[config.mk]
export PLATFORM = ihp-sg13g2
export DESIGN_NAME = disp_scheduler
export DESIGN_NICKNAME = d
export VERILOG_FILES = /design/src/rtl/disp_scheduler.sv
export SDC_FILE = /design/constraint.sdc
export NUM_CORES = 1
export LEC_CHECK = 0
export BUFFER_PORTS_ARGS = -buffer_cell sg13g2_buf_1
export CAP_MARGIN = 20
export CORE_MARGIN = 25
export CORE_UTILIZATION = 57
export CTS_CLUSTER_SIZE = 4
export DETAILED_ROUTE_END_ITERATION = 6
export PLACE_DENSITY_LB_ADDON = 0.3
export SYNTH_ARGS = -nofsm -noshare
export SYNTH_HDL_FRONTEND = slang
export SYNTH_SLANG_ARGS = --single-unit
[constraint.sdc]
create_clock -name clk_16k -period 1.85 [get_ports clk_16k]
set_clock_uncertainty 0.05 [all_clocks]
set_input_delay 0.0925 -clock clk_16k [delete_from_list [all_inputs] [get_ports clk_16k]]
set_output_delay 0.0925 -clock clk_16k [all_outputs]
set_load 0.05 [all_outputs]
[src/rtl/disp_scheduler.sv]
// Display time-share scheduler: rotates speed/distance, alarm preempts.
// Optional alarm blink is enabled by defining DISP_BLINK_EN.
module disp_scheduler #(
    parameter int DWELL_TICKS = 16000,
    parameter int BLINK_TICKS = 4000,
    parameter int MAXV        = 9999
) (
    input  logic        clk_16k,
    input  logic        rst_n,
    input  logic [13:0] spd_val,
    input  logic        spd_vld,
    input  logic [13:0] dst_val,
    input  logic        dst_vld,
    input  logic [13:0] alm_code,
    input  logic        alm_req,
    output logic        alm_ack,
    output logic [13:0] disp_val,
    output logic [1:0]  disp_src,
    output logic        disp_blank,
    output logic        disp_chg
);

    typedef enum logic [1:0] {
        IDLE = 2'd0,
        SPD  = 2'd1,
        DST  = 2'd2,
        ALM  = 2'd3
    } st_t;

    localparam int DW = $clog2(DWELL_TICKS);
    localparam logic [DW-1:0] DLAST = DW'(DWELL_TICKS - 1);
    localparam logic [13:0] VMAX = 14'(MAXV);

    st_t st, st_nx, ret_st, ret_nx;
    logic [DW-1:0] dcnt, dcnt_nx;
    logic [13:0] spd_sh, dst_sh, alm_sh;
    logic [13:0] spd_nx, dst_nx, alm_nx;
    logic have_spd, have_dst, alm_r;
    logic [13:0] val_nx;
    logic blank_nx, ack_nx, chg_nx;

    function automatic logic [13:0] sat(input logic [13:0] v);
        return (v > VMAX) ? VMAX : v;
    endfunction

`ifdef DISP_BLINK_EN
    localparam int BW = $clog2(BLINK_TICKS);
    localparam logic [BW-1:0] BLAST = BW'(BLINK_TICKS - 1);
    logic [BW-1:0] bcnt, bcnt_nx;

    // Counter restarts on each ALM entry; wraps at every blink toggle.
    always_comb begin
        bcnt_nx = '0;
        if (st_nx == ALM && st == ALM && bcnt != BLAST)
            bcnt_nx = bcnt + BW'(1);
    end

    always_ff @(posedge clk_16k) begin
        if (!rst_n) bcnt <= '0;
        else        bcnt <= bcnt_nx;
    end
`endif

    always_comb begin
        spd_nx  = spd_vld ? spd_val : spd_sh;
        dst_nx  = dst_vld ? dst_val : dst_sh;
        alm_nx  = alm_req ? alm_code : alm_sh;
        st_nx   = st;
        ret_nx  = ret_st;
        dcnt_nx = dcnt;
        if (alm_r) begin
            st_nx   = ALM;
            dcnt_nx = '0;
            if (st != ALM) ret_nx = st;
        end else begin
            unique case (st)
                IDLE: begin
                    dcnt_nx = '0;
                    if (have_spd)      st_nx = SPD;
                    else if (have_dst) st_nx = DST;
                end
                SPD: begin
                    if (dcnt == DLAST) begin
                        dcnt_nx = '0;
                        if (have_dst) st_nx = DST;
                    end else begin
                        dcnt_nx = dcnt + DW'(1);
                    end
                end
                DST: begin
                    if (dcnt == DLAST) begin
                        dcnt_nx = '0;
                        if (have_spd) st_nx = SPD;
                    end else begin
                        dcnt_nx = dcnt + DW'(1);
                    end
                end
                ALM: begin
                    st_nx   = ret_st;
                    dcnt_nx = '0;
                end
            endcase
        end

        val_nx   = '0;
        blank_nx = 1'b0;
        unique case (st_nx)
            IDLE: blank_nx = 1'b1;
            SPD:  val_nx = sat(spd_nx);
            DST:  val_nx = sat(dst_nx);
            ALM: begin
                val_nx = sat(alm_nx);
`ifdef DISP_BLINK_EN
                if (st == ALM && bcnt == BLAST) blank_nx = ~disp_blank;
                else if (st == ALM)             blank_nx = disp_blank;
`endif
            end
        endcase
        ack_nx = (st_nx == ALM) && (st != ALM);
        chg_nx = (st_nx != st);
    end

    always_ff @(posedge clk_16k) begin
        if (!rst_n) begin
            st         <= IDLE;
            ret_st     <= IDLE;
            dcnt       <= '0;
            spd_sh     <= '0;
            dst_sh     <= '0;
            alm_sh     <= '0;
            have_spd   <= 1'b0;
            have_dst   <= 1'b0;
            alm_r      <= 1'b0;
            disp_val   <= '0;
            disp_blank <= 1'b1;
            alm_ack    <= 1'b0;
            disp_chg   <= 1'b0;
        end else begin
            st         <= st_nx;
            ret_st     <= ret_nx;
            dcnt       <= dcnt_nx;
            spd_sh     <= spd_nx;
            dst_sh     <= dst_nx;
            alm_sh     <= alm_nx;
            have_spd   <= have_spd | spd_vld;
            have_dst   <= have_dst | dst_vld;
            alm_r      <= alm_req;
            disp_val   <= val_nx;
            disp_blank <= blank_nx;
            alm_ack    <= ack_nx;
            disp_chg   <= chg_nx;
        end
    end

    assign disp_src = st;

endmodule

[ihp-sg13g2_excerpts/config.mk]
# From ihp-sg13g2/config.mk (excerpt)
# A value set with ?= is a default, which the design's own settings replace.
export DONT_USE_CELLS += \
sg13g2_lgcp_1 \
sg13g2_sighold \
sg13g2_slgcp_1 \
sg13g2_dfrbp_2
export IO_PLACER_V ?= Metal2
export IO_PLACER_H ?= Metal3
export MIN_ROUTING_LAYER    ?= Metal2
export MAX_ROUTING_LAYER    ?= Metal5
[ihp-sg13g2_excerpts/tech.lef]
# From ihp-sg13g2/lef/sg13g2_tech.lef (excerpt)
LAYER Metal2
  TYPE ROUTING ;
  DIRECTION VERTICAL ;
  PITCH 0.48 ;
  WIDTH 0.20 ;
END Metal2
LAYER Metal3
  TYPE ROUTING ;
  DIRECTION HORIZONTAL ;
  PITCH 0.42 ;
  WIDTH 0.20 ;
END Metal3
LAYER Metal4
  TYPE ROUTING ;
  DIRECTION VERTICAL ;
  PITCH 0.48 ;
  WIDTH 0.20 ;
END Metal4
LAYER Metal5
  TYPE ROUTING ;
  DIRECTION HORIZONTAL ;
  PITCH 0.42 ;
  WIDTH 0.20 ;
END Metal5
# From ihp-sg13g2/lef/sg13g2_stdcell.lef (excerpt)
SITE CoreSite
  CLASS CORE ;
  SIZE 0.48 BY 3.78 ;
END CoreSite
[ihp-sg13g2_excerpts/setRC.tcl]
# From ihp-sg13g2/setRC.tcl (excerpt)
# Resistance in kohm and capacitance in pF, per um of wire. Final timing uses extracted values instead.
set_layer_rc -layer Metal2 -resistance 2.53519E-03 -capacitance 1.69121E-04
set_layer_rc -layer Metal3 -resistance 1.54329E-03 -capacitance 1.82832E-04
set_layer_rc -layer Metal4 -resistance 6.31424E-04 -capacitance 1.66454E-04
set_layer_rc -layer Metal5 -resistance 6.84051E-04 -capacitance 8.57431E-05
set_wire_rc -signal -resistance 2.07259E-03 -capacitance 1.73072E-04
set_wire_rc -clock -resistance 2.48603E-03 -capacitance 1.44812E-04
[ihp-sg13g2_excerpts/cells.lib]
/* Excerpt of the cell library that the flow read, with its values unchanged. Cells: for some kinds
   of gate, the type with the most instances after synthesis of the first run. Some cells of the
   worst setup path after layout of the first run are included. Delay tables are given for some arcs
   of that path, cut to the rows and columns near its slews and loads. Of an arc's conditions, only
   those that set its delay on the path are kept. Other cells, attributes and tables are omitted. */
/* ihp-sg13g2/lib/sg13g2_stdcell_typ_1p20V_25C.lib */
library (sg13g2_stdcell_typ_1p20V_25C) {
  delay_model : table_lookup;
  capacitive_load_unit (1,pf);
  leakage_power_unit : "1pW";
  time_unit : "1ns";
  voltage_unit : "1V";
  input_threshold_pct_fall : 50;
  input_threshold_pct_rise : 50;
  nom_temperature : 25;
  nom_voltage : 1.2;
  output_threshold_pct_fall : 50;
  output_threshold_pct_rise : 50;
  slew_lower_threshold_pct_fall : 20;
  slew_lower_threshold_pct_rise : 20;
  slew_upper_threshold_pct_fall : 80;
  slew_upper_threshold_pct_rise : 80;
  operating_conditions (sg13g2_stdcell_typ_1p20V_25C) {
    process : 1;
    temperature : 25;
    voltage : 1.2;
  }
  lu_table_template (TIMING_DELAY_7x7ds1) {
    variable_1 : input_net_transition;
    variable_2 : total_output_net_capacitance;
  }
  cell (sg13g2_a21oi_1) {
    area : 9.072;
    pin (Y) {
      direction : "output";
      function : "!((A1*A2)+B1)";
      timing () {
        related_pin : "B1";
        timing_sense : negative_unate;
        timing_type : combinational;
        when : "(A1 * !A2)";
        cell_fall (TIMING_DELAY_7x7ds1) {
          index_1 ("0.0966, 0.174, 0.3294");
          index_2 ("0.001, 0.0234");
          values ( \
            "0.0440485, 0.120523", \
            "0.0556424, 0.155019", \
            "0.0705636, 0.206756" \
          );
        }
      }
    }
    pin (A1) {
      direction : "input";
      capacitance : 0.00301392;
    }
    pin (A2) {
      direction : "input";
      capacitance : 0.00304949;
    }
    pin (B1) {
      direction : "input";
      capacitance : 0.00287829;
    }
  }
  cell (sg13g2_and2_1) {
    area : 9.072;
    cell_leakage_power : 137.61;
    pin (X) {
      direction : "output";
      function : "(A*B)";
    }
    pin (A) {
      direction : "input";
      capacitance : 0.00254256;
    }
    pin (B) {
      direction : "input";
      capacitance : 0.00253612;
    }
  }
  cell (sg13g2_and4_2) {
    area : 16.3296;
    pin (X) {
      direction : "output";
      function : "(A*B*C*D)";
      timing () {
        related_pin : "B";
        timing_sense : positive_unate;
        timing_type : combinational;
        cell_rise (TIMING_DELAY_7x7ds1) {
          index_1 ("0.0186, 0.0966");
          index_2 ("0.001, 0.0468");
          values ( \
            "0.155848, 0.25536", \
            "0.186775, 0.286222" \
          );
        }
      }
    }
    pin (A) {
      direction : "input";
      capacitance : 0.00237367;
    }
    pin (B) {
      direction : "input";
      capacitance : 0.00249258;
    }
    pin (C) {
      direction : "input";
      capacitance : 0.00249039;
    }
    pin (D) {
      direction : "input";
      capacitance : 0.0024971;
    }
  }
  cell (sg13g2_dfrbpq_1) {
    area : 48.9888;
    cell_leakage_power : 510.516;
    pin (Q) {
      direction : "output";
      function : "IQ";
      timing () {
        related_pin : "CLK";
        timing_sense : non_unate;
        timing_type : rising_edge;
        cell_rise (TIMING_DELAY_7x7ds1) {
          index_1 ("0.0186, 0.0966");
          index_2 ("0.001, 0.0234");
          values ( \
            "0.156312, 0.221556", \
            "0.193883, 0.259702" \
          );
        }
      }
    }
    pin (CLK) {
      direction : "input";
      capacitance : 0.00276968;
    }
    pin (D) {
      direction : "input";
      capacitance : 0.00141962;
    }
    pin (RESET_B) {
      direction : "input";
      capacitance : 0.00508666;
    }
    ff (IQ,IQN) {
      clear : "RESET_B'";
      clocked_on : "CLK";
      next_state : "D";
    }
  }
  cell (sg13g2_inv_2) {
    area : 7.2576;
    pin (Y) {
      direction : "output";
      function : "!(A)";
      timing () {
        related_pin : "A";
        timing_sense : negative_unate;
        timing_type : combinational;
        cell_fall (TIMING_DELAY_7x7ds1) {
          index_1 ("0.0186, 0.0966");
          index_2 ("0.001, 0.0468");
          values ( \
            "0.0173028, 0.0716669", \
            "0.0342181, 0.117249" \
          );
        }
      }
    }
    pin (A) {
      direction : "input";
      capacitance : 0.00567488;
    }
  }
  cell (sg13g2_mux2_1) {
    area : 18.144;
    cell_leakage_power : 246.339;
    pin (X) {
      direction : "output";
      function : "(!S*A0)+(S*A1)";
    }
    pin (A0) {
      direction : "input";
      capacitance : 0.00278055;
    }
    pin (A1) {
      direction : "input";
      capacitance : 0.00288461;
    }
    pin (S) {
      direction : "input";
      capacitance : 0.00505031;
    }
  }
  cell (sg13g2_nand3_1) {
    area : 9.072;
    pin (Y) {
      direction : "output";
      function : "!(A*B*C)";
      timing () {
        related_pin : "C";
        timing_sense : negative_unate;
        timing_type : combinational;
        cell_fall (TIMING_DELAY_7x7ds1) {
          index_1 ("0.0966, 0.174, 0.3294");
          index_2 ("0.0234, 0.039, 0.0648");
          values ( \
            "0.223763, 0.317191, 0.471129", \
            "0.250183, 0.344842, 0.499122", \
            "0.295429, 0.395541, 0.55316" \
          );
        }
      }
    }
    pin (A) {
      direction : "input";
      capacitance : 0.00287977;
    }
    pin (B) {
      direction : "input";
      capacitance : 0.00300949;
    }
    pin (C) {
      direction : "input";
      capacitance : 0.00297917;
    }
  }
  cell (sg13g2_nor2_1) {
    area : 7.2576;
    cell_leakage_power : 82.9235;
    pin (Y) {
      direction : "output";
      function : "!(A+B)";
    }
    pin (A) {
      direction : "input";
      capacitance : 0.00304068;
    }
    pin (B) {
      direction : "input";
      capacitance : 0.00291906;
    }
  }
  cell (sg13g2_nor2_2) {
    area : 10.8864;
    pin (Y) {
      direction : "output";
      function : "!(A+B)";
      timing () {
        related_pin : "A";
        timing_sense : negative_unate;
        timing_type : combinational;
        cell_rise (TIMING_DELAY_7x7ds1) {
          index_1 ("0.0186, 0.0966");
          index_2 ("0.001, 0.0234");
          values ( \
            "0.0393946, 0.106203", \
            "0.0627281, 0.136898" \
          );
        }
      }
    }
    pin (A) {
      direction : "input";
      capacitance : 0.00580332;
    }
    pin (B) {
      direction : "input";
      capacitance : 0.00560432;
    }
  }
  cell (sg13g2_o21ai_1) {
    area : 9.072;
    cell_leakage_power : 126.64;
    pin (Y) {
      direction : "output";
      function : "!((A1+A2)*B1)";
      timing () {
        related_pin : "A1";
        timing_sense : negative_unate;
        timing_type : combinational;
        cell_rise (TIMING_DELAY_7x7ds1) {
          index_1 ("0.0186, 0.0966");
          index_2 ("0.001, 0.0234");
          values ( \
            "0.0668415, 0.223627", \
            "0.0953483, 0.256032" \
          );
        }
      }
    }
    pin (A1) {
      direction : "input";
      capacitance : 0.00337155;
    }
    pin (A2) {
      direction : "input";
      capacitance : 0.0033406;
    }
    pin (B1) {
      direction : "input";
      capacitance : 0.00320963;
    }
  }
}
## Word-level counts from Yosys, hierarchy flattened

Index checks and enable logic that the tools add are counted.

- Register bits after elaboration: 80
- Input bits: 47
- Output and inout bits: 19
- Logic and storage cells: 53

- $add $sub $neg: 1
- Magnitude comparators: 3
- Equal/unequal tests: 9
- Muxes and demuxes: 17
- Bitwise operators: 3
- Reductions and logical operators: 7

Operator list:

| operator | count |
|---|---|
| 2-to-1 mux 14 bit | 7 |
| greater-than comparator 14 bit, second input constant | 3 |
| one-hot mux 14 bit (3 select lines) | 1 |
| one-hot mux 14 bit (2 select lines) | 1 |
| adder 14 x 1 -> 14 bit, second input constant | 1 |
| == test 14 bit, second input constant | 1 |
| 2-to-1 mux 2 bit | 6 |
| == test 2 bit, second input constant | 4 |
| one-hot mux 2 bit (4 select lines) | 1 |
| OR reduction 2 bit | 3 |
| == test 2 x 1 -> 1 bit, second input constant | 2 |
| logical NOT 2 bit | 2 |
| != test 2 bit | 1 |
| != test 2 bit, second input constant | 1 |
| bitwise OR 1 bit | 2 |
| AND reduction 2 bit | 1 |
| logical AND 1 bit | 1 |
| 2-to-1 mux 1 bit | 1 |
| NOT 1 bit | 1 |

## Logic depth before layout (Yosys ltp)

Gate-level depths: netlist of the first run.

- Word-level depth: 6
- Gate-level depth with buffers: 10
- Gate-level depth less buffers: 8

## Least setup slack after synthesis of the first run

OpenSTA, ideal clock, no wires.

- Path kind: register to register
- Start point: register dcnt[0]
- End point: register disp_val[4]
- Setup time: 124 ps
- Data arrival time: 1266 ps
- Required time: 1676 ps
- Setup slack: 410 ps
- Stages on the path, launching flop included: 9
- Buffers on the path: 1
- Clock period less this slack: 1440 ps
- Path through: dfrbpq_1 and4_2 nand4_1 or4_1 and3_1 buf_4 nor3_2 a22oi_1 a21oi_1

- Word-level cells in the longest chain between the ends: 6
- Elaborated cells on any way between the ends: 9
- Those cells by class: eq/ne: 4; mux: 5

Ends and longest elaborated chain:

| what | RTL line | source |
|---|---|---|
| from (decl) | 35 | `logic [DW-1:0] dcnt, dcnt_nx;` |
| from (signal assigned) | 141 | `dcnt <= dcnt_nx;` |
| == test 14 bit * | 83, 91 |  |
| 2-to-1 mux 2 bit (on tied branches) | 91, 83 |  |
| one-hot mux 2 bit (4 select lines) * | 76 | `unique case (st)` |
| 2-to-1 mux 2 bit * | 71 | `if (alm_r) begin` |
| == test 2 bit or == test 2 x 1 -> 1 bit (tied branches) | 107 | `unique case (st_nx)` |
| one-hot mux 14 bit (3 select lines) * | 107 |  |
| to (signal assigned) | 148 | `disp_val <= val_nx;` |
| to (decl) | 17 | `output logic [13:0] disp_val,` |

Mark *: on every way between the ends. The rest lies on a longest branch, timed or not.
A chain may end at the register's enable or synchronous reset.

## Worst setup path in the final report of the first run

- Start point: register dcnt[1]
- End point: register disp_val[4]

The elaborated chain is that of the path after synthesis.

## The excerpt's cells in the synthesized netlist of the first run

Instances and area:

| library cell | count | total area (um^2) |
|---|---|---|
| dfrbpq_1 | 80 | 3919.1 |
| and2_1 | 45 | 408.2 |
| nor2_1 | 39 | 283.0 |
| mux2_1 | 36 | 653.2 |
| o21ai_1 | 31 | 281.2 |
| a21oi_1 | 15 | 136.1 |
| nand3_1 | 15 | 136.1 |
| nor2_2 | 3 | 32.7 |
| and4_2 | 1 | 16.3 |
| inv_2 | 1 | 7.3 |
| other types (24) | 127 | 1335.1 |
| total | 393 | 7208.3 |

## Worst setup path after layout of the first run, arc by arc

With extracted wires. A load is pins plus wire; the timer also models wire resistance, so a delay can differ from the table's value at that load.

- Path kind: register to register
- Clock arrival at the launching flip-flop: 0.3320 ns

Arcs:

| library cell | timing arc | edges | input wire delay (ns) | input transition (ns) | fanout | load (pF) | cell delay (ns) |
|---|---|---|---|---|---|---|---|
| dfrbpq_1 | CLK->Q | rise->rise | 0.0000 | 0.0325 | 4 | 0.0181 | 0.2127 |
| and4_2 | B->X | rise->rise | 0.0001 | 0.0811 | 5 | 0.0234 | 0.2291 |
| nand4_1 | A->Y | rise->fall | 0.0003 | 0.0803 | 2 | 0.0070 | 0.1269 |
| buf_1 | A->X | fall->fall | 0.0000 | 0.1156 | 3 | 0.0118 | 0.1179 |
| o21ai_1 | A1->Y | fall->rise | 0.0000 | 0.0472 | 2 | 0.0090 | 0.1340 |
| nand3_1 | C->Y | rise->fall | 0.0001 | 0.1223 | 5 | 0.0327 | 0.2880 |
| buf_1 | A->X | fall->fall | 0.0004 | 0.3002 | 1 | 0.0074 | 0.1451 |
| nand2_2 | B->Y | fall->rise | 0.0001 | 0.0406 | 3 | 0.0138 | 0.0512 |
| inv_2 | A->Y | rise->fall | 0.0001 | 0.0514 | 3 | 0.0184 | 0.0495 |
| nor2_2 | A->Y | fall->rise | 0.0002 | 0.0389 | 5 | 0.0190 | 0.1006 |
| a21oi_1 | B1->Y | rise->fall | 0.0001 | 0.1045 | 1 | 0.0047 | 0.0581 |

- Data arrival time: 1.8467 ns
- Required time: 2.0050 ns
- Setup slack: 0.1583 ns

==> flow_summary.toml, run 1 <==
[die]
core_um2 = 12300
fp.dieH_um = 162
taps = 0
die_x_um = 162
io_pins = 66
start_util = 0.588
die-area_um2 = 26400
rows = 29

[cts]
clock_path_buffers = 2
cts.sinks = 80
cts.reportedPaths.clkPinSlew_ns = 0.03
cts-root-buf = "buf_4"
numCtsBuffers = 17
htree_levels = 4
cts_tree = "built"
clock_latency_ns = 0.33

[drt]
wl_metal3_mm = 6.17
wl_metal4_um = 246
drtPass1Iterations = 4
finalWirelength_mm = 13.6
drc = 0
drtIter0Drc = 242
num_vias = 3235
top_layer_used = "Metal4"
wl_per_cell_um = 23.5
ant_nets = 0
vias_per_cell = 5.60
metal2_length_mm = 7.15

[sta]
finalWorstSetupSlack_ns = 0.158
fmax_mhz = 591
drv_fanout = 1
finalSetupViolCount = 0
finalCritPeriodShare = 0.914
drv_slew = 0
hold_viol_final = 0
maxSlewHeadroom = 0.880
grt_setup_unrepaired = "false"
holdWs_ns = 0.00493
fin_tns_setup_ns = 0
worst_pin_slew_ns = 0.300
period_needed_ns = 1.69

[synth]
synth_compound_area_frac = 0.0845
synth_comb_area_leader = "simple AND/OR/NAND/NOR gates"
synth.cell_area_um2 = 7210
synth.area.top_cells = "dfrbpq_1 54%, mux2_1 9.1%, and2_1 5.7%"
netlist-cell-type-count = 34
yosysWarningCount = 1
synth_ff_type = "dfrbpq_1"
syn_avg_cell_area_um2 = 18.3
synthCells = 393
synth_top_area_cell = "dfrbpq_1"
yosysSeqAreaShare = 0.544
synth_common_cells = "80 x dfrbpq_1, 45 x and2_1, 39 x nor2_1, 36 x mux2_1, 31 x o21ai_1"
synth_top_area_frac = 0.544
muxShareOfSynthArea = 0.0906
yosys.area_share.simple = 0.220
ys_seq_elements = 80
yosysMostFrequentCell = "dfrbpq_1"
synth_xor_area_frac = 0.0262

[global_route]
grt_max_degree = 17
grt_pass1_vias = 3421
grt_pass1_wl_mm = 21.5
grtUsageTotal = 0.0723
antenna_found_initial = 0
grt-ovfl-total = 0

[run_status]
failed_checks = "fanout limit"
status = "complete, but fails checks"

[placement]
io_buffer_count = 65
dp_hpwl_mm = 10.8
dpl_worst_slack_ns = 0.171
finalWeightedCongestion = 0.531

[worst_hold_path]
hold_end = "spd_sh[3]"
whs_path_depth = 3
worstHoldStart = "spd_val[3]"
hold_path_class = "in2reg"

[setup_path]
rr_endpoint = "disp_val[4]"
start_kind = "flop"
cp.required_ns = 2.01
max_stage_delay_ns = 0.29
crit_arrival_ns = 1.85
slowest_stage = "nand3_1"
cp_cell_sequence = "and4_2, nand4_1, buf_1, o21ai_1, nand3_1, buf_1, nand2_2, inv_2, nor2_2, a21oi_1"
crit_top_cell = "buf_1"
worstPathMaxFanout = 5
rr_startpoint = "dcnt[1]"
endpoint_kind = "flop"
crit_type = "reg2reg"
reg2regPathDepth = 10
reg2reg_slack_ns = 0.16

[final_layout]
nets = 627
area_growth_pct = 23.7
diodes = 0
utilization = 0.728
drive_above_1_share = 0.0502

[pwr]
vdd_drop_max_mv = 7.77
p_leak_uw = 0.258
power_density_nw_per_um2 = 457
totalPowerFinal_uw = 4080

[run]
max_cap_violations = 0
## placed cells by master, fill, tap and decap left out
master | synthesis | final
and4_2 | 1 | 1
nor3_1 | 13 | 13
and3_1 | 2 | 2
xor2_1 | 8 | 8
inv_2 | 1 | 1
nor3_2 | 3 | 3
a21oi_2 | 1 | 1
nor2_2 | 3 | 3
mux2_1 | 36 | 36
a22oi_1 | 8 | 8
nand3b_1 | 1 | 1
and2_1 | 45 | 45
buf_4 | 5 | 1
xnor2_1 | 5 | 5
nand2_1 | 10 | 10
dlygate4sd3_1 | 0 | 16
nor2_1 | 39 | 39
a21o_1 | 6 | 6
nor4_1 | 5 | 5
nand4_1 | 7 | 7
nand2b_1 | 5 | 5
a221oi_1 | 1 | 1
inv_1 | 7 | 7
nor2b_1 | 10 | 10
o21ai_1 | 31 | 31
a21oi_1 | 15 | 15
dfrbpq_1 | 80 | 80
and4_1 | 1 | 1
or4_1 | 7 | 7
buf_1 | 11 | 94
buf_8 | 0 | 16
tiehi | 1 | 80
nand2_2 | 3 | 3
nand3_1 | 15 | 15
or2_1 | 2 | 2
## state kept, by name, indices dropped and copies added (netlist names), 2 cells and up
name	cells
disp_val	14
spd_sh	14
disp_src	2
ret_st	2
dcnt	14
alm_sh	14
dst_sh	14
## worst max-delay path by stage
stage	from	end	cells after the start
6_report	dcnt[1]	disp_val[4]	10
5_1_grt	dcnt[1]	disp_val[7]	10
3_5_place_dp	dcnt[1]	disp_val[12]	8
3_3_place_gp	dcnt[0]	disp_val[10]	8
2_1_floorplan	dcnt[0]	disp_val[4]	8
4_1_cts	dcnt[0]	disp_val[12]	8
## worst max-delay path, delay by kind of cell (launching register included)
| kind | cells | cell delay, ns |
|---|---|---|
| buffers and inverters | 3 | 0.32 |
| AOI/OAI and AO/OA | 2 | 0.19 |
| DFF | 1 | 0.21 |
| and+or+nand+nor | 5 | 0.80 |
## kinds of logic (layout without fill, tap and decap cells)
| logic type | Yosys count | count (layout) |
|---|---|---|
| other cells | 1 | 80 |
| simple gates | 172 | 172 |
| mux | 36 | 36 |
| compound gates | 62 | 62 |
| flops | 80 | 80 |
| buf+inv | 29 | 135 |
| xor+xnor | 13 | 13 |
## cell type report
class	instances	area (um2)
Fill cell	571	3340
Tie cell	80	581
Timing Repair Buffer	110	943
Sequential cell	80	3920
Multi-Input combinational cell	283	3040
Inverter	8	45.4
Clock buffer	17	392
## layer usage
layer	up-vias	GRT usage
Metal1	1716	-
Metal2	1471	0.180
Metal3	48	0.115
Metal4	0	0.00155
Metal5	-	0
## metrics by stage
step,std cells,area [um2]
final,578,8920
after global routing,578,8920
after CTS,571,8830
after detailed placement,542,8240
after global placement,542,8240
after floorplan,472,7780
## where the power goes
part / total [uW] / internal (uW) / switching (uW)
clock: 1070 / 651 / 420
sequential: 2510 / 2480 / 31.7
combinational: 499 / 184 / 315
total: 4080 / 3310 / 767
## timing repair
action                                  CTS  global route
endpoints found under the hold margin    15             4
endpoints found under the setup margin    0            10
hold buffers                             12             4
resized for setup                         0             0
setup buffers                             0             3
Note: power is estimated with default switching activity, not from simulation.
==> inputs of run 2 (changes only) <==
- SKIP_LAST_GASP: unset -> 1
- clock period: 1.85 -> 1.71 ns (I/O delays scaled with it)
==> flow_summary.toml, run 2 (synthesis results as in run 1) <==
[run_status]
status = "complete, but fails checks"
failed_checks = "fanout limit"

[pwr]
power_density_nw_per_um2 = 484
p_leak_uw = 0.249
vdd_drop_max_mv = 6.70

[setup_path]
crit_top_cell = "o21ai_1"
slowest_stage = "or4_1"
max_stage_delay_ns = 0.26
endpoint_kind = "flop"
worstPathMaxFanout = 6
crit_arrival_ns = 1.79
cp_cell_sequence = "nand3_1, or4_1, o21ai_1, nand3_1, buf_2, nor3_2, o21ai_1, o21ai_1"
reg2reg_slack_ns = 0.07
cp.required_ns = 1.86
crit_family = "simple AND/OR/NAND/NOR gates"
start_kind = "flop"
crit_type = "reg2reg"
cp_num_buf_inv = 1

[final_layout]
nets = 646
mostFrequentLayoutCell = "buf_1"
final_cell_mix = "93 x buf_1, 80 x dfrbpq_1, 80 x tiehi"
instances_no_fill = 597
area_growth_pct = 27.6
num-fill-cells = 520
drive_above_1_share = 0.0637
diodes = 0

[global_route]
antenna_found_initial = 0
grtUsageTotal = 0.0739
grt_max_degree = 17
grt_pass1_vias = 3344
grt_pass1_wl_mm = 21.9
grt-ovfl-total = 0

[drt]
vias_per_cell = 5.64
drc = 0
ant_nets = 0
num_vias = 3368
drtIter0Drc = 245
wl_per_cell_um = 24.1
finalWirelength_mm = 14.4
drtPass1Iterations = 4

[die]
io_pins = 66
taps = 0
die_x_um = 162
fp.dieH_um = 162
die-area_um2 = 26400
core_um2 = 12300
rows = 29
start_util = 0.588

[cts]
htree_levels = 4
numCtsBuffers = 17
cts.sinks = 80
clock_path_buffers = 2
cts.reportedPaths.clkPinSlew_ns = 0.03
clock_latency_ns = 0.34
cts-root-buf = "buf_4"
cts_tree = "built"

[sta]
finalCritPeriodShare = 0.960
hold_viol_final = 0
drv_slew = 0
worst_pin_slew_ns = 0.296
finalSetupViolCount = 0
period_needed_ns = 1.64
fin_tns_setup_ns = 0
fmax_mhz = 609
maxSlewHeadroom = 0.882
drv_fanout = 1
finalWorstSetupSlack_ns = 0.0677

[placement]
dp_hpwl_mm = 10.9
dpl_worst_slack_ns = 0.0357
io_buffer_count = 65
finalWeightedCongestion = 0.533
post-place-cells = 544

[worst_hold_path]
hold_path_class = "in2reg"

[run]
max_cap_violations = 0
[run 2: cell types whose count changed in the layout (fill, tap and decap cells not counted), sizes merged]
cell         delta
dlygate4sd3    +13
buf             +6
[run 2: layout make-up]
cell class | instances | area, um2 | area share
tie | 80 | 581 | 0.0631
multi-input combinational | 283 | 3050 | 0.332
sequential | 80 | 3920 | 0.426
timing repair buffer | 129 | 1210 | 0.132
inverter | 8 | 45.4 | 0.00493
clock buffer | 17 | 392 | 0.0426
[run 2: power breakdown]
| part | switching [uW] | internal, uW |
|---|---|---|
| registers | 35.1 | 2680 |
| clock network | 460 | 704 |
| logic | 350 | 221 |
[run 2: metal layers]
layer,global-route usage,routed length [um],vias up
Metal5,0,0,-
Metal4,0,387,0
Metal3,0.115,6200,93
Metal2,0.189,7820,1520
Metal1,-,-,1755
[run 2: worst min-delay path, delay by kind of cell]
kind / cells / cell delay (ns)
buffers and inverters: 1 / 0.07
muxes: 1 / 0.14
and+or+nand+nor: 1 / 0.08
[run 2: stage by stage]
step / total power, uW / cell area, um2 / hold WS, ns / util
6_report: 4450 / 9200 / 0.0140 / 0.750
5_1_grt: 4600 / 9200 / 0.00224 / 0.750
4_1_cts: 4440 / 8950 / 0.00120 / 0.730
3_5_place_dp: 3250 / 8260 / 0.254 / 0.674
3_3_place_gp: 3230 / 8260 / 0.243 / 0.674
2_1_floorplan: 3110 / 7780 / 0.160 / -
[run 2: repair_timing]
action / in CTS / in global routing
endpoints found under the setup margin: 0 / 15
resized for setup: 0 / 4
hold endpoints to repair: 18 / 10
hold buffers: 18 / 11
setup buffers: 0 / 7
[run 2: worst paths after layout]
path | cells past startpoint | startpoint | endpoint
max | 8 | dcnt[9] | disp_val[9]
min | 3 | alm_code[6] | alm_sh[6]
max reg2reg | 8 | dcnt[9] | disp_val[9]
min reg2reg | 1 | dcnt[0] | dcnt[0]
==> inputs of run 3 (changes only) <==
- ABC_CLOCK_PERIOD_IN_PS: unset -> 1710
- SETUP_SLACK_MARGIN: unset -> 0.1
==> flow_summary.toml, run 3 (synthesis results as in run 1) <==
[run_status]
status = "complete, but fails checks"
failed_checks = "fanout limit"

[die]
die-area_um2 = 26400
core_um2 = 12300
die_x_um = 162
io_pins = 66
taps = 0
start_util = 0.588
fp.dieH_um = 162
rows = 29

[pwr]
p_leak_uw = 0.246
switching_share = 0.189
p_switching_uw = 840
p_clk_frac = 0.260
p_seq_frac = 0.610
combinationalPowerShare = 0.130
p_int_uw = 3610
vdd_drop_max_mv = 6.70
power_density_nw_per_um2 = 480
totalPowerFinal_uw = 4450

[global_route]
grt-ovfl-total = 0
grt_max_degree = 17
gr-usage-metal3 = 0.115
antenna_found_initial = 0
grt-busiest-layer = "Metal2"
use_metal4 = 0
grtUsageTotal = 0.0740
grt_pass1_vias = 3351
grt_pass1_wl_mm = 21.9
use_metal2 = 0.189

[setup_path]
worstPathMaxFanout = 5
reg2reg_slack_ns = 0.13
start_kind = "flop"
reg2regPathDepth = 9
cp.required_ns = 1.87
rr_endpoint = "disp_val[10]"
crit_arrival_ns = 1.74
crit_type = "reg2reg"
rr_startpoint = "dcnt[9]"
endpoint_kind = "flop"

[worst_hold_path]
hold_path_class = "in2reg"
worstHoldStart = "alm_code[6]"
hold_end = "alm_sh[6]"
whs_path_depth = 3

[final_layout]
mostFrequentLayoutCell = "buf_1"
drive_above_1_share = 0.0762
fin_area_um2 = 9260
area_growth_pct = 28.5
diodes = 0
nets = 653
final_cell_mix = "98 x buf_1, 80 x tiehi, 74 x dfrbpq_1"

[sta]
finalCritPeriodShare = 0.924
period_needed_ns = 1.58
maxSlewHeadroom = 0.892
drv_fanout = 1
finalSetupViolCount = 0
hold_viol_final = 0
worst_pin_slew_ns = 0.271
grt_setup_unrepaired = "true"
fmax_mhz = 633
drv_slew = 0
fin_tns_setup_ns = 0

[cts]
clock_path_buffers = 2
cts.reportedPaths.clkPinSlew_ns = 0.03
clock_latency_ns = 0.33
htree_levels = 4
numCtsBuffers = 17
cts.sinks = 80
cts_tree = "built"
cts-root-buf = "buf_4"

[drt]
num_vias = 3383
drc = 0
wl_metal3_mm = 6.26
vias_per_cell = 5.60
drtIter0Drc = 219
metal2_length_mm = 7.66
ant_nets = 0
wl_per_cell_um = 23.9
drtPass1Iterations = 4
wl_metal4_um = 532
finalWirelength_mm = 14.5

[placement]
dpl-instance-area_um2 = 8260
dp_hpwl_mm = 10.9
io_buffer_count = 65
finalWeightedCongestion = 0.533

[run]
max_cap_violations = 0
## run 3: changes by cell type in the layout (fill, tap and decap cells not counted)
cell | before | now
buf_2 | 7 | 9
dfrbpq_2 | 0 | 6
buf_1 | 93 | 98
dfrbpq_1 | 80 | 74
## run 3: per-layer routing
layer	vias up	share of wire
Metal5	-	0
Metal4	0	0.037
Metal3	86	0.43
Metal2	1529	0.53
Metal1	1768	-
## run 3: repair_timing
action	CTS	global route
resized for setup	1	11
gates cloned	0	0
setup endpoints to repair	11	17
hold endpoints to repair	18	10
setup buffers	2	12
pin swaps	1	16
hold buffers	18	11
## run 3: worst max path at each step
stage,start,end,slack [ns],cells past startpoint
floorplan,dcnt[0],disp_val[4],0.27,8
global placement,dcnt[0],disp_val[13],0.10,7
detailed placement,dcnt[2],disp_val[7],0.04,9
CTS,dcnt[2],disp_val[9],0.11,9
global route,dcnt[2],disp_val[7],0.03,9
finish,dcnt[9],disp_val[10],0.13,9
## run 3: worst max-delay path: stages (launching register included)
cell	delay, ns
dfrbpq_2	0.22
nand3_1	0.15
or4_1	0.25
o21ai_1	0.13
nand3_1	0.16
buf_2	0.14
buf_1	0.08
nor3_1	0.11
a21o_1	0.10
o21ai_1	0.08
## run 3: per-stage QoR
step | worst slack (ns) | util | hold WS, ns | cells
2_1_floorplan | 0.270 | - | 0.160 | 472
3_3_place_gp | 0.103 | 0.674 | 0.243 | 544
3_5_place_dp | 0.0357 | 0.674 | 0.254 | 544
4_1_cts | 0.110 | 0.731 | 0.00120 | 581
5_1_grt | 0.0284 | 0.756 | 0.00224 | 604
6_report | 0.130 | 0.756 | 0.0215 | 604
## run 3: layout make-up
cell class / instances / area (um2)
clock buffer: 17 / 392
fill: 518 / 3000
inverter: 8 / 45.4
multi-input combinational: 283 / 3050
sequential: 80 / 3930
tie: 80 / 581
timing repair buffer: 136 / 1270
## run 3: power by group through the flow
| stage | Combinational [uW] | Clock [uW] | Sequential, uW |
|---|---|---|---|
| global placement | 499 | 0 | 2730 |
| floorplan | 295 | 0 | 2820 |
| detailed placement | 511 | 0 | 2740 |
| global route | 631 | 1250 | 2720 |
| CTS | 541 | 1190 | 2710 |
| finish | 577 | 1160 | 2720 |
